===== src/rtl/neuron_row_mac_if.sv =====
// Handshake and ROM bus of neuron_row_mac: vector input, weight-row read, serial results.
interface neuron_row_mac_if #(
    parameter int M      = 8,
    parameter int N      = 16,
    parameter int ADDR_W = 2
);
    logic             in_valid;
    logic             in_ready;
    logic [M*N-1:0]   x;
    logic [ADDR_W:0]  addr;
    logic [M*N-1:0]   W;
    logic             out_valid;
    logic             out_ready;
    logic [N-1:0]     y;
    logic [ADDR_W:0]  y_idx;
    logic             done;

    modport master (
        output in_valid, x, W, out_ready,
        input  in_ready, addr, out_valid, y, y_idx, done
    );

    modport slave (
        input  in_valid, x, W, out_ready,
        output in_ready, addr, out_valid, y, y_idx, done
    );
endinterface


===== src/rtl/neuron_row_mac.sv =====
// Row-serial sign-magnitude Q6.9 dot-product engine reading weight rows from a combinational ROM.
// Optional ReLU on each result: define NEURON_ROW_MAC_RELU_EN.
module neuron_row_mac #(
    parameter int M      = 8,
    parameter int S      = 8,
    parameter int N      = 16,
    parameter int ADDR_W = 2,
    parameter int FRAC   = 9,
    parameter int ACC_W  = 32
) (
    input  logic             clk,
    input  logic             rst,
    neuron_row_mac_if.slave  bus
);
    localparam int KW    = (M > 1) ? $clog2(M) : 1;
    localparam int MAG_W = 2 * (N - 1);
    localparam logic signed [ACC_W-1:0] MAX_MAG = ACC_W'((1 << (N - 1)) - 1);

    typedef enum logic [1:0] {IDLE, MAC, OUT} state_t;

    state_t                    state, state_nxt;
    logic [M*N-1:0]            x_p0;
    logic [KW-1:0]             k;
    logic [ADDR_W:0]           addr;
    logic signed [ACC_W-1:0]   acc_p0;
    logic signed [ACC_W-1:0]   prod_p0;
    logic signed [ACC_W-1:0]   acc_sum;
    logic [N-1:0]              y_p1;
    logic                      done_q;
    logic                      accept, out_fire, k_last, row_last;

    // Sign-magnitude product, truncated back to Q6.9; a negated zero is still zero.
    function automatic logic signed [ACC_W-1:0] sm_product(input logic [N-1:0] a, input logic [N-1:0] b);
        logic [MAG_W-1:0] full;
        logic [ACC_W-1:0] mag;
        full = a[N-2:0] * b[N-2:0];
        mag  = ACC_W'(full >> FRAC);
        return (a[N-1] ^ b[N-1]) ? -$signed(mag) : $signed(mag);
    endfunction

    function automatic logic [N-1:0] to_sign_mag(input logic signed [ACC_W-1:0] v);
        logic [N-2:0] neg_mag;
        neg_mag = (N-1)'(-v);
        if (v > MAX_MAG)
            return {1'b0, {(N-1){1'b1}}};
        else if (v < -MAX_MAG)
            return {N{1'b1}};
        else if (v < 0)
            return {1'b1, neg_mag};
        else
            return {1'b0, v[N-2:0]};
    endfunction

    function automatic logic [N-1:0] relu(input logic [N-1:0] v);
`ifdef NEURON_ROW_MAC_RELU_EN
        return v[N-1] ? '0 : v;
`else
        return v;
`endif
    endfunction

    assign k_last   = (k == KW'(M - 1));
    assign row_last = (addr == (ADDR_W+1)'(S - 1));
    assign prod_p0  = sm_product(x_p0[k*N +: N], bus.W[k*N +: N]);
    assign acc_sum  = acc_p0 + prod_p0;

    always_comb begin
        state_nxt = state;
        accept    = 1'b0;
        out_fire  = 1'b0;
        case (state)
            IDLE: if (bus.in_valid) begin
                accept    = 1'b1;
                state_nxt = MAC;
            end
            MAC: if (k_last) state_nxt = OUT;
            OUT: if (bus.out_ready) begin
                out_fire  = 1'b1;
                state_nxt = row_last ? IDLE : MAC;
            end
            default: state_nxt = IDLE;
        endcase
    end

    always_ff @(posedge clk) begin
        if (rst) state <= IDLE;
        else     state <= state_nxt;
    end

    // Stage p0: latched input vector, only captured on the accepting handshake
    always_ff @(posedge clk) begin
        if (accept) x_p0 <= bus.x;
    end

    // Stage p1: accumulate one element per MAC cycle, convert on the last element
    always_ff @(posedge clk) begin
        if (rst) begin
            addr   <= '0;
            k      <= '0;
            acc_p0 <= '0;
            y_p1   <= '0;
            done_q <= 1'b0;
        end else begin
            done_q <= out_fire && row_last;
            if (accept) begin
                addr   <= '0;
                k      <= '0;
                acc_p0 <= '0;
            end else if (state == MAC) begin
                acc_p0 <= acc_sum;
                k      <= k_last ? '0 : k + 1'b1;
                if (k_last) y_p1 <= relu(to_sign_mag(acc_sum));
            end else if (out_fire && !row_last) begin
                addr   <= addr + 1'b1;
                k      <= '0;
                acc_p0 <= '0;
            end
        end
    end

    assign bus.in_ready  = (state == IDLE);
    assign bus.out_valid = (state == OUT);
    assign bus.addr      = addr;
    assign bus.y         = y_p1;
    assign bus.y_idx     = addr;
    assign bus.done      = done_q;
endmodule

===== src/flat_wrapper.sv =====
// flat-port wrapper written by rule: the top's interface ports become plain ports
module neuron_row_mac_flat 
#(
    parameter int M      = 8,
    parameter int S      = 8,
    parameter int N      = 16,
    parameter int ADDR_W = 2,
    parameter int FRAC   = 9,
    parameter int ACC_W  = 32
)
  (clk, rst, bus_in_valid, bus_x, bus_W, bus_out_ready, bus_in_ready, bus_addr, bus_out_valid, bus_y, bus_y_idx, bus_done);
  neuron_row_mac_if #(.M(M), .N(N), .ADDR_W(ADDR_W)) bus_i ();
  input  logic clk;
  input  logic rst;
  input wire logic [$bits(bus_i.in_valid)-1:0] bus_in_valid;
  input wire logic [$bits(bus_i.x)-1:0] bus_x;
  input wire logic [$bits(bus_i.W)-1:0] bus_W;
  input wire logic [$bits(bus_i.out_ready)-1:0] bus_out_ready;
  output wire logic [$bits(bus_i.in_ready)-1:0] bus_in_ready;
  output wire logic [$bits(bus_i.addr)-1:0] bus_addr;
  output wire logic [$bits(bus_i.out_valid)-1:0] bus_out_valid;
  output wire logic [$bits(bus_i.y)-1:0] bus_y;
  output wire logic [$bits(bus_i.y_idx)-1:0] bus_y_idx;
  output wire logic [$bits(bus_i.done)-1:0] bus_done;
  assign bus_i.in_valid = bus_in_valid;
  assign bus_i.x = bus_x;
  assign bus_i.W = bus_W;
  assign bus_i.out_ready = bus_out_ready;
  assign bus_in_ready = bus_i.in_ready;
  assign bus_addr = bus_i.addr;
  assign bus_out_valid = bus_i.out_valid;
  assign bus_y = bus_i.y;
  assign bus_y_idx = bus_i.y_idx;
  assign bus_done = bus_i.done;
  neuron_row_mac #(.M(M), .S(S), .N(N), .ADDR_W(ADDR_W), .FRAC(FRAC), .ACC_W(ACC_W)) u_core (.clk(clk), .rst(rst), .bus(bus_i));
endmodule

===== config.mk =====
export PLATFORM = asap7
export DESIGN_NAME = neuron_row_mac_flat
export DESIGN_NICKNAME = d
export VERILOG_FILES = /design/src/rtl/neuron_row_mac_if.sv /design/src/rtl/neuron_row_mac.sv /design/src/flat_wrapper.sv
export SDC_FILE = /design/constraint.sdc
export NUM_CORES = 1
export LEC_CHECK = 0
export BUFFER_PORTS_ARGS = -buffer_cell BUFx2_ASAP7_75t_R
export CAP_MARGIN = 15
export CORE_MARGIN = 2.5
export CORE_UTILIZATION = 35
export CORNER = WC
export CTS_CLUSTER_DIAMETER = 30
export CTS_CLUSTER_SIZE = 24
export DETAILED_ROUTE_END_ITERATION = 10
export PLACE_DENSITY_LB_ADDON = 0.3
export SLEW_MARGIN = 5
export SYNTH_ARGS = -nofsm -noshare
export SYNTH_HDL_FRONTEND = slang
export SYNTH_SLANG_ARGS = --single-unit

===== constraint.sdc =====
# times in ps, capacitances in fF
create_clock -name clk -period 7130 [get_ports clk]
set_input_delay 2139 -clock clk [delete_from_list [all_inputs] [get_ports clk]]
set_output_delay 2139 -clock clk [all_outputs]
set_load 5 [all_outputs]

# Word-level counts from Yosys, hierarchy flattened
# Cells that the tools add are included.
# W data, S select, Z words.
# word_totals
latchBits,0
mem_count,0
regBits,185
mem_bits_ro,0
out_inout_bits,25
ram_bits,0
# op_classes
reduce_logical,9
n_shift,2
mux,18
bitwise,3
n_mul,1
magnitude_cmp,3
div_mod_pow,0
addsub,5
eq_ne,7
# op_table
operator,count
$shiftx A128 B8 Y16,2
$mux W32,3
$mux W16,3
$add A32 B32 Y32,1
$gt A32 B16 Y1 const B,1
$lt A32 B1 Y1 const B,1
$lt A32 B16 Y1 const B,1
$neg A21 Y32,1
$mul A15 B15 Y30,1
$neg A15 Y15,1
$mux W3,3
$add A3 B1 Y3 const B,2
$eq A3 B3 Y1 const B,2
$mux W2,3
$pmux W2 S3,1
$reduce_and A3 Y1,2
$mux W1,5
$ne A2 B2 Y1 const B,2
$eq A2 B1 Y1 const B,1
$eq A2 B2 Y1 const B,1
$logic_and A1 B1 Y1,2
$logic_not A2 Y1,1
$ne A2 B1 Y1 const B,1
$not A1 Y1,2
5 further kinds,5

# Longest topological paths before layout
# Gate-level depths: netlist of the first run.
# depth
word_depth,9
ltp_mapped,56
ltp_nobuf,44

# Worst setup path before layout of the first run
# No wires, ideal clock.
# synth_timing
path_kind,in2reg
from,input bus_W[21]
to,register u_core.y_p1[10] (netlist: u_core.bus.y[10])
stages,46
required_time_ps,7121.8
t_arrival_ps,4355.8
setup_slack_ps,2765.9
setup_ps,8.2
cell_sequence,AND2x2 -> AO21x1 -> OR2x2 -> OA211x2 -> AO21x1 -> BUFx2 -> NAND2x1 -> FAx1 -> FAx1 -> XOR2x2 -> XOR2x2 -> FAx1 -> INVx1 -> FAx1 -> XOR2x2 -> NAND2x1 -> AO21x1 -> AOI211x1 -> (+10 left out) -> INVx1 -> AND2x2 -> OA211x2 -> OA33x2 -> OA21x2 -> MAJx2 -> MAJx2 -> XNOR2x2 -> AND3x1 -> AND5x1 -> AO31x2 -> OR5x1 -> OR5x1 -> OR5x1 -> AO21x2 -> BUFx6f -> OA211x2 -> BUFx3
# synth_between
elab_chain_cells,9
elab_cells_between_ends,12
cone_classes,3 x add/sub; 1 x mul; 3 x order compare; 1 x shift; 4 x mux
# synth_rtl
element,line_no,text
from (decl),flat_wrapper.sv:17,input wire logic [$bits(bus_i.W)-1:0] bus_W;
$shiftx A128 B8 Y16 *,neuron_row_mac.sv:64,"assign prod_p0 = sm_product(x_p0[k*N +: N], bus.W[k*N +: N]);"
$mul A15 B15 Y30 *,neuron_row_mac.sv:36,full = a[N-2:0] * b[N-2:0];
$neg A21 Y32,neuron_row_mac.sv:38,return (a[N-1] ^ b[N-1]) ? -$signed(mag) : $signed(mag);
$mux W32 *,neuron_row_mac.sv:38,
$add A32 B32 Y32 *,neuron_row_mac.sv:65,assign acc_sum = acc_p0 + prod_p0;
$lt A32 B1 Y1 or $neg A15 Y15 (tied branches),"neuron_row_mac.sv:48, neuron_row_mac.sv:43",
$mux W16,neuron_row_mac.sv:48,else if (v < 0)
$mux W16,neuron_row_mac.sv:46,else if (v < -MAX_MAG)
$mux W16 *,neuron_row_mac.sv:44,if (v > MAX_MAG)
to (signal assigned),neuron_row_mac.sv:112,if (k_last) y_p1 <= relu(to_sign_mag(acc_sum));
to (decl),neuron_row_mac.sv:28,logic [N-1:0] y_p1;
# Every way passes the cells marked *; elsewhere a longest branch is shown, timed or not.
# A chain may end at the register's enable or synchronous reset.

# Worst setup path after layout of the first run
# layout_timing
from,input bus_W[21]
to,register u_core.y_p1[8] (netlist: u_core.bus.y[8])
# The elaborated chain is that of the path after synthesis.

==> impl_metrics.csv, run 1 <==
group,metric,value,unit
floorplanning,die_x,35.4,um
worst_setup_path,reg2reg_slack,4305,ps
worst_setup_path,path_common_cell,"MAJx2",
clocking,clkLatencyLatePin,127,ps
synth,netlist_area,324,um2
finish,nNetsFinal,3414,
sta,period_needed,4476,ps
floorplanning,design.core.area,910,um2
route,detail-route-antenna-nets,0,
sta,fmax,223,MHz
placement,dp_hpwl,6.62,mm
min_path,whs_endpoint,"u_core.bus.addr[0]",
worst_setup_path,cp.arrival,4575,ps
floorplanning,dieArea,1260,um2
synth,synth.area.top_cells,"DFFHQNx1, FAx1, AND2x2, AO21x1, NAND2x1",
worst_setup_path,endpoint_kind,"flop",
job,cap_violations,0,
route,drtIter0Drc,631,
finish,nFillCells,4753,
worst_setup_path,worstPathRequired,7229,ps
global_routing,grt_pass1_vias,21800,
clocking,clk_pin_slew,21,ps
synth,synth-warning-count,1,
finish,area_delta_synth_final,8.17,%
sta,rsz0062_at_grt,"no",
route,wl,8.10,mm
floorplanning,ios,285,
sta,finalHoldViolCount,0,
route,firstDrtPassIters,4,
worst_setup_path,reg2reg_depth,43,
global_routing,overflow,0,
placement,portBuffers,284,
global_routing,grt_pass1_wl,12.3,mm
worst_setup_path,critPathBufInv,6,
route,wl_per_cell,2.47,um
finish,post_route_cells_drive_above_1_share,0.398,
global_routing,grt_util_all_layers,0.0758,
route,viasPerCell,7.29,
synth,synth_ff_type,"DFFHQNx1",
synth,synthArstFlopShare,0,
worst_setup_path,path_max_fanout,37,
floorplanning,num_rows,111,
synth,synth_largest_area_cell,"DFFHQNx1",
global_routing,grt_max_degree,103,
synth,seq_area_frac_synth,0.166,
worst_setup_path,cp_slowest_cell,"FAx1",
synth,syn_nets,3260,
floorplanning,initial_utilization,0.356,
synth,synth.most_common_cell,"INVx1",
floorplanning,die_h,35.4,um
placement,place_ws,2538,ps
worst_setup_path,regToRegStartpoint,"u_core.k[1]",
synth,synth_cell_types,51,
clocking,numCtsBuffers,17,
worst_setup_path,path_depth,43,
worst_setup_path,worst_path_largest_cell_delay,126,ps
clocking,htree_levels,4,
route,drcViolationCount,0,
synth,yosysTopAreaCellShare,0.166,
clocking,root_buffer,"BUFx8",
synth,ys_top_cells_by_count,"INVx1, AND2x2, AO21x1",
sta,min_period_over_period,0.628,
worst_setup_path,worst_setup_path_start_kind,"input port",
clocking,cts_resized,0,
sta,finalSetupViolations,0,
sta,finalSetupTns,0,ps
min_path,hold_path_startpoint,"u_core.bus.addr[0]",
status,status,"finished clean",
clocking,postCtsSetupBuffers,0,
min_path,min_path_type,"flop to flop",
clocking,clockBufferDepth,2,
clocking,cts_tree,"built",
sta,worst_slack,2654,ps
clocking,clock_sinks,185,
clocking,ctsHoldBuffers,0,
sta,whs,102,ps
sta,finClkSkew,19.5,ps
placement,globalplace.congestion,0.571,
min_path,hold_depth,1,
sta,drv_slew,0,
worst_setup_path,crit_type,"input port to flop",
synth,ys_ff_latch,185,
worst_setup_path,rr_endpoint,"u_core.bus.y[8]",
route,vias,23900,
worst_setup_path,cp_top_family,"adder cells",
sta,slew_headroom,0.160,
sta,worst_slew_pin_slew,269,ps
synth,postSynthAreaPerCell,0.114,um2
finish,antennaDiodeCount,0,
synth,syn_inst,2838,
## kinds of logic after synthesis
group                      synth area share
adders and majority gates             0.117
and+or+nand+nor                       0.296
DFF                                   0.166
buffers and inverters                0.0909
xor gates and xnor gates             0.0948
AOI/OAI and AO/OA                     0.235
## worst max path at each step
stage / start / endpoint / slack, ps
6_report: bus_W[21] / u_core.bus.y[8] / 2654
5_1_grt: bus_W[21] / u_core.bus.y[8] / 2566
4_1_cts: bus_W[21] / u_core.bus.y[8] / 2656
3_5_place_dp: bus_W[21] / u_core.bus.y[9] / 2538
3_3_place_gp: bus_W[21] / u_core.bus.y[6] / 2559
2_1_floorplan: bus_W[21] / u_core.bus.y[10] / 2766
## cell type report
type                    instances  area (um2)  area share
clock buffers                  20        5.74      0.0164
clock inverters                12        3.31     0.00944
inverters                     365        16.1      0.0458
multi-input cells            2116         241       0.687
flip-flops and latches        185        54.0       0.154
well taps                     278        8.11      0.0231
repair buffers                307        22.7      0.0646
## layout by cell type, fill, tap and decap left out, types with 9 or more instances in the layout
master	instances
AOI211x1	12
OA211x2	112
XOR2x2	56
DFFHQNx1	182
OA31x2	14
INVx1	362
OA22x2	9
NAND2x1	237
MAJx2	37
AND3x1	65
BUFx16f	16
AND5x1	10
OR5x1	15
AND2x2	309
AO211x2	16
FAx1	162
AO21x1	269
OAI21x1	39
NOR2x1	196
OAI22x1	30
NOR3x1	9
XNOR2x2	129
AO31x2	12
BUFx2	300
OR2x2	64
OA21x2	82
OR3x1	83
AO221x1	16
OR4x1	37
AND4x1	26
AOI21x1	29
## metal layers
layer | up-vias | GRT usage | wire length, um
M1 | 9308 | - | -
M2 | 13300 | 0.166 | 3140
M3 | 1104 | 0.146 | 3760
M4 | 191 | 0.0374 | 882
M5 | 4 | 0.0201 | 318
M6 | 0 | 0 | 0
M7 | - | 0 | 0
## state kept, by name (all words and copies together) (netlist names)
signal,cells
u_core.x_p0,128
u_core.acc_p0,32
u_core.bus.y,16
u_core.bus.addr,3
u_core.k,3
u_core.state,2
u_core.bus.done,1
## through the flow
step	util	std cells	cell area, um2
after floorplan	-	2838	324
final	0.385	3283	351
after global routing	0.385	3283	351
after CTS	0.385	3283	351
after detailed placement	0.375	3251	342
after global placement	0.375	3251	342
Power of run 1 is left out: the tool's default activity adds up to more than one toggle a clock period on the data nets, which glitch-free logic cannot reach.
==> run 2: changes to the inputs <==
ABC_AREA = 1   (was unset)
clock period = 4300 ps   (was 7130 ps; I/O delays follow)
==> impl_metrics.csv, run 2 <==
group,metric,value,unit
status,status,"complete, but fails checks",
status,violations,"slew limit",
clocking,clk_pin_slew,24,ps
worst_setup_path,path_common_cell,"INVx1",
sta,finClkSkew,19.7,ps
floorplanning,die_x,35.7,um
synth,synth_cell_types,41,
route,vias,24100,
min_path,whs_endpoint,"u_core.bus.y[14]",
finish,nNetsFinal,3610,
sta,fmax,300,MHz
route,drtIter0Drc,558,
finish,area_delta_synth_final,9.04,%
global_routing,overflow,0,
synth,synth_ff_type,"DFFHQNx1",
clocking,htree_levels,4,
worst_setup_path,crit_type,"input port to flop",
clocking,postCtsSetupBuffers,0,
sta,finalHoldViolCount,0,
finish,antennaDiodeCount,0,
sta,drv_slew,12,
min_path,min_path_type,"flop to flop",
placement,portBuffers,284,
floorplanning,die_h,35.7,um
route,dr_wl_m4,972,um
min_path,hold_depth,2,
global_routing,grt_util_all_layers,0.0773,
job,cap_violations,0,
synth,syn_inst,3007,
global_routing,grt_pass1_wl,12.5,mm
worst_setup_path,path_max_fanout,22,
worst_setup_path,worstPathRequired,4390,ps
floorplanning,initial_utilization,0.356,
global_routing,grt_max_degree,78,
sta,min_period_over_period,0.776,
finish,largest_reg_flops,128,
sta,rsz0062_at_grt,"no",
sta,period_needed,3339,ps
min_path,hold_path_startpoint,"u_core.bus.y[14]",
finish,nFillCells,4909,
worst_setup_path,reg2reg_slack,1621,ps
floorplanning,num_rows,112,
synth,ys_ff_latch,185,
worst_setup_path,endpoint_kind,"flop",
worst_setup_path,worst_setup_path_start_kind,"input port",
worst_setup_path,rr_endpoint,"u_core.bus.y[7]",
synth,synth.area.top_cells,"DFFHQNx1, FAx1, NOR2x1, AOI21x1, INVx1",
clocking,clkLatencyLatePin,128,ps
synth,synthArstFlopShare,0,
clocking,clock_sinks,185,
synth,ys_top_cells_by_count,"INVx1, NOR2x1, AO21x1",
synth,netlist_area,330,um2
route,viasPerCell,6.92,
route,detail-route-antenna-nets,0,
route,drcViolationCount,0,
route,wl_m2,3.15,mm
finish,final_cells,3482,
clocking,cts_resized,0,
worst_setup_path,regToRegStartpoint,"u_core.k[0]",
floorplanning,dieArea,1270,um2
sta,slew_headroom,-0.0144,
synth,yosysTopAreaCellShare,0.164,
route,wl,8.19,mm
synth,seq_area_frac_synth,0.164,
finish,final_cell_mix,"INVx1, NOR2x1, BUFx2",
sta,worst_slew_pin_slew,325,ps
clocking,ctsHoldBuffers,0,
clocking,root_buffer,"BUFx8",
sta,finalSetupTns,0,ps
floorplanning,ios,285,
sta,finalSetupViolations,0,
placement,dp_cells,3449,
clocking,cts_tree,"built",
finish,post_route_cells_drive_above_1_share,0.265,
synth,syn_nets,3429,
synth,synth-warning-count,1,
worst_setup_path,reg2reg_depth,47,
finish,final_common_cell,"INVx1",
route,wl_per_cell,2.35,um
placement,dp_hpwl,6.75,mm
synth,synth_largest_area_cell,"DFFHQNx1",
clocking,clockBufferDepth,2,
worst_setup_path,cp_slowest_cell,"FAx1",
synth,synth.most_common_cell,"INVx1",
global_routing,grt_pass1_vias,22400,
route,wl_m3,3.83,mm
finish,top_register,"u_core.x_p0",
floorplanning,design.core.area,926,um2
placement,globalplace.congestion,0.578,
worst_setup_path,cp.arrival,3429,ps
worst_setup_path,worst_path_largest_cell_delay,105,ps
clocking,numCtsBuffers,17,
synth,postSynthAreaPerCell,0.110,um2
route,firstDrtPassIters,4,
[run 2: changes by cell type in the layout (fill, tap and decap cells not counted), moves of 100 or more]
cell	change
OAI21x1	+144
INVx1	+176
OA211x2	-100
XNOR2x2	-116
AOI21x1	+195
NOR2x1	+174
[run 2: worst max-delay path by stage]
stage / to / startpoint / slack (ps)
finish: u_core.bus.y[7] / bus_W[90] / 961
global route: u_core.bus.y[9] / bus_W[90] / 850
CTS: u_core.bus.y[9] / bus_W[90] / 961
detailed placement: u_core.bus.y[10] / bus_W[90] / 837
global placement: u_core.bus.y[8] / bus_W[90] / 863
floorplan: u_core.bus.y[10] / bus_W[21] / 1183
[run 2: area by class of cell]
| class | count | area, um2 | share of cell area |
|---|---|---|---|
| inverter | 551 | 24.4 | 0.0679 |
| multi-input combinational | 2121 | 239 | 0.664 |
| timing repair buffer | 312 | 23.4 | 0.0652 |
| clock buffer | 17 | 5.31 | 0.0148 |
| clock inverter | 15 | 5.29 | 0.0147 |
| sequential | 185 | 54.0 | 0.150 |
| tap | 281 | 8.19 | 0.0228 |
[run 2: critical path: cells and delay by family]
family	cells	cell delay, ps
AO/OA/AOI/OAI	12	384
buffers and inverters	12	440
adder cells (fa/ha/maj)	6	474
AND/OR/NAND/NOR	14	607
XOR/XNOR	3	210
[run 2: metal layers]
layer,vias up,global-route usage
M4,156,0.0376
M5,4,0.0161
M3,1197,0.151
M1,9450,-
M6,0,0
M2,13300,0.172
M7,-,0
[run 2: logic make-up (layout without fill, tap and decap cells)]
| kind of cell | Yosys count | count (layout) | synth area share |
|---|---|---|---|
| compound gates | 812 | 812 | 0.267 |
| fa+ha+maj | 163 | 163 | 0.101 |
| buf+inv | 701 | 895 | 0.112 |
| xor+xnor | 149 | 149 | 0.0725 |
| simple gates | 997 | 997 | 0.284 |
| flops | 185 | 185 | 0.164 |
[run 2: stage by stage]
step	instance area [um2]	setup WS (ps)	utilization	hold slack (ps)
after detailed placement	348	837	0.376	99.0
final	359	961	0.388	99.6
after global routing	359	850	0.388	103
after CTS	359	961	0.388	99.8
after global placement	348	863	0.376	100
after floorplan	330	1183	-	95.1
Power of run 2 is left out for the same reason.
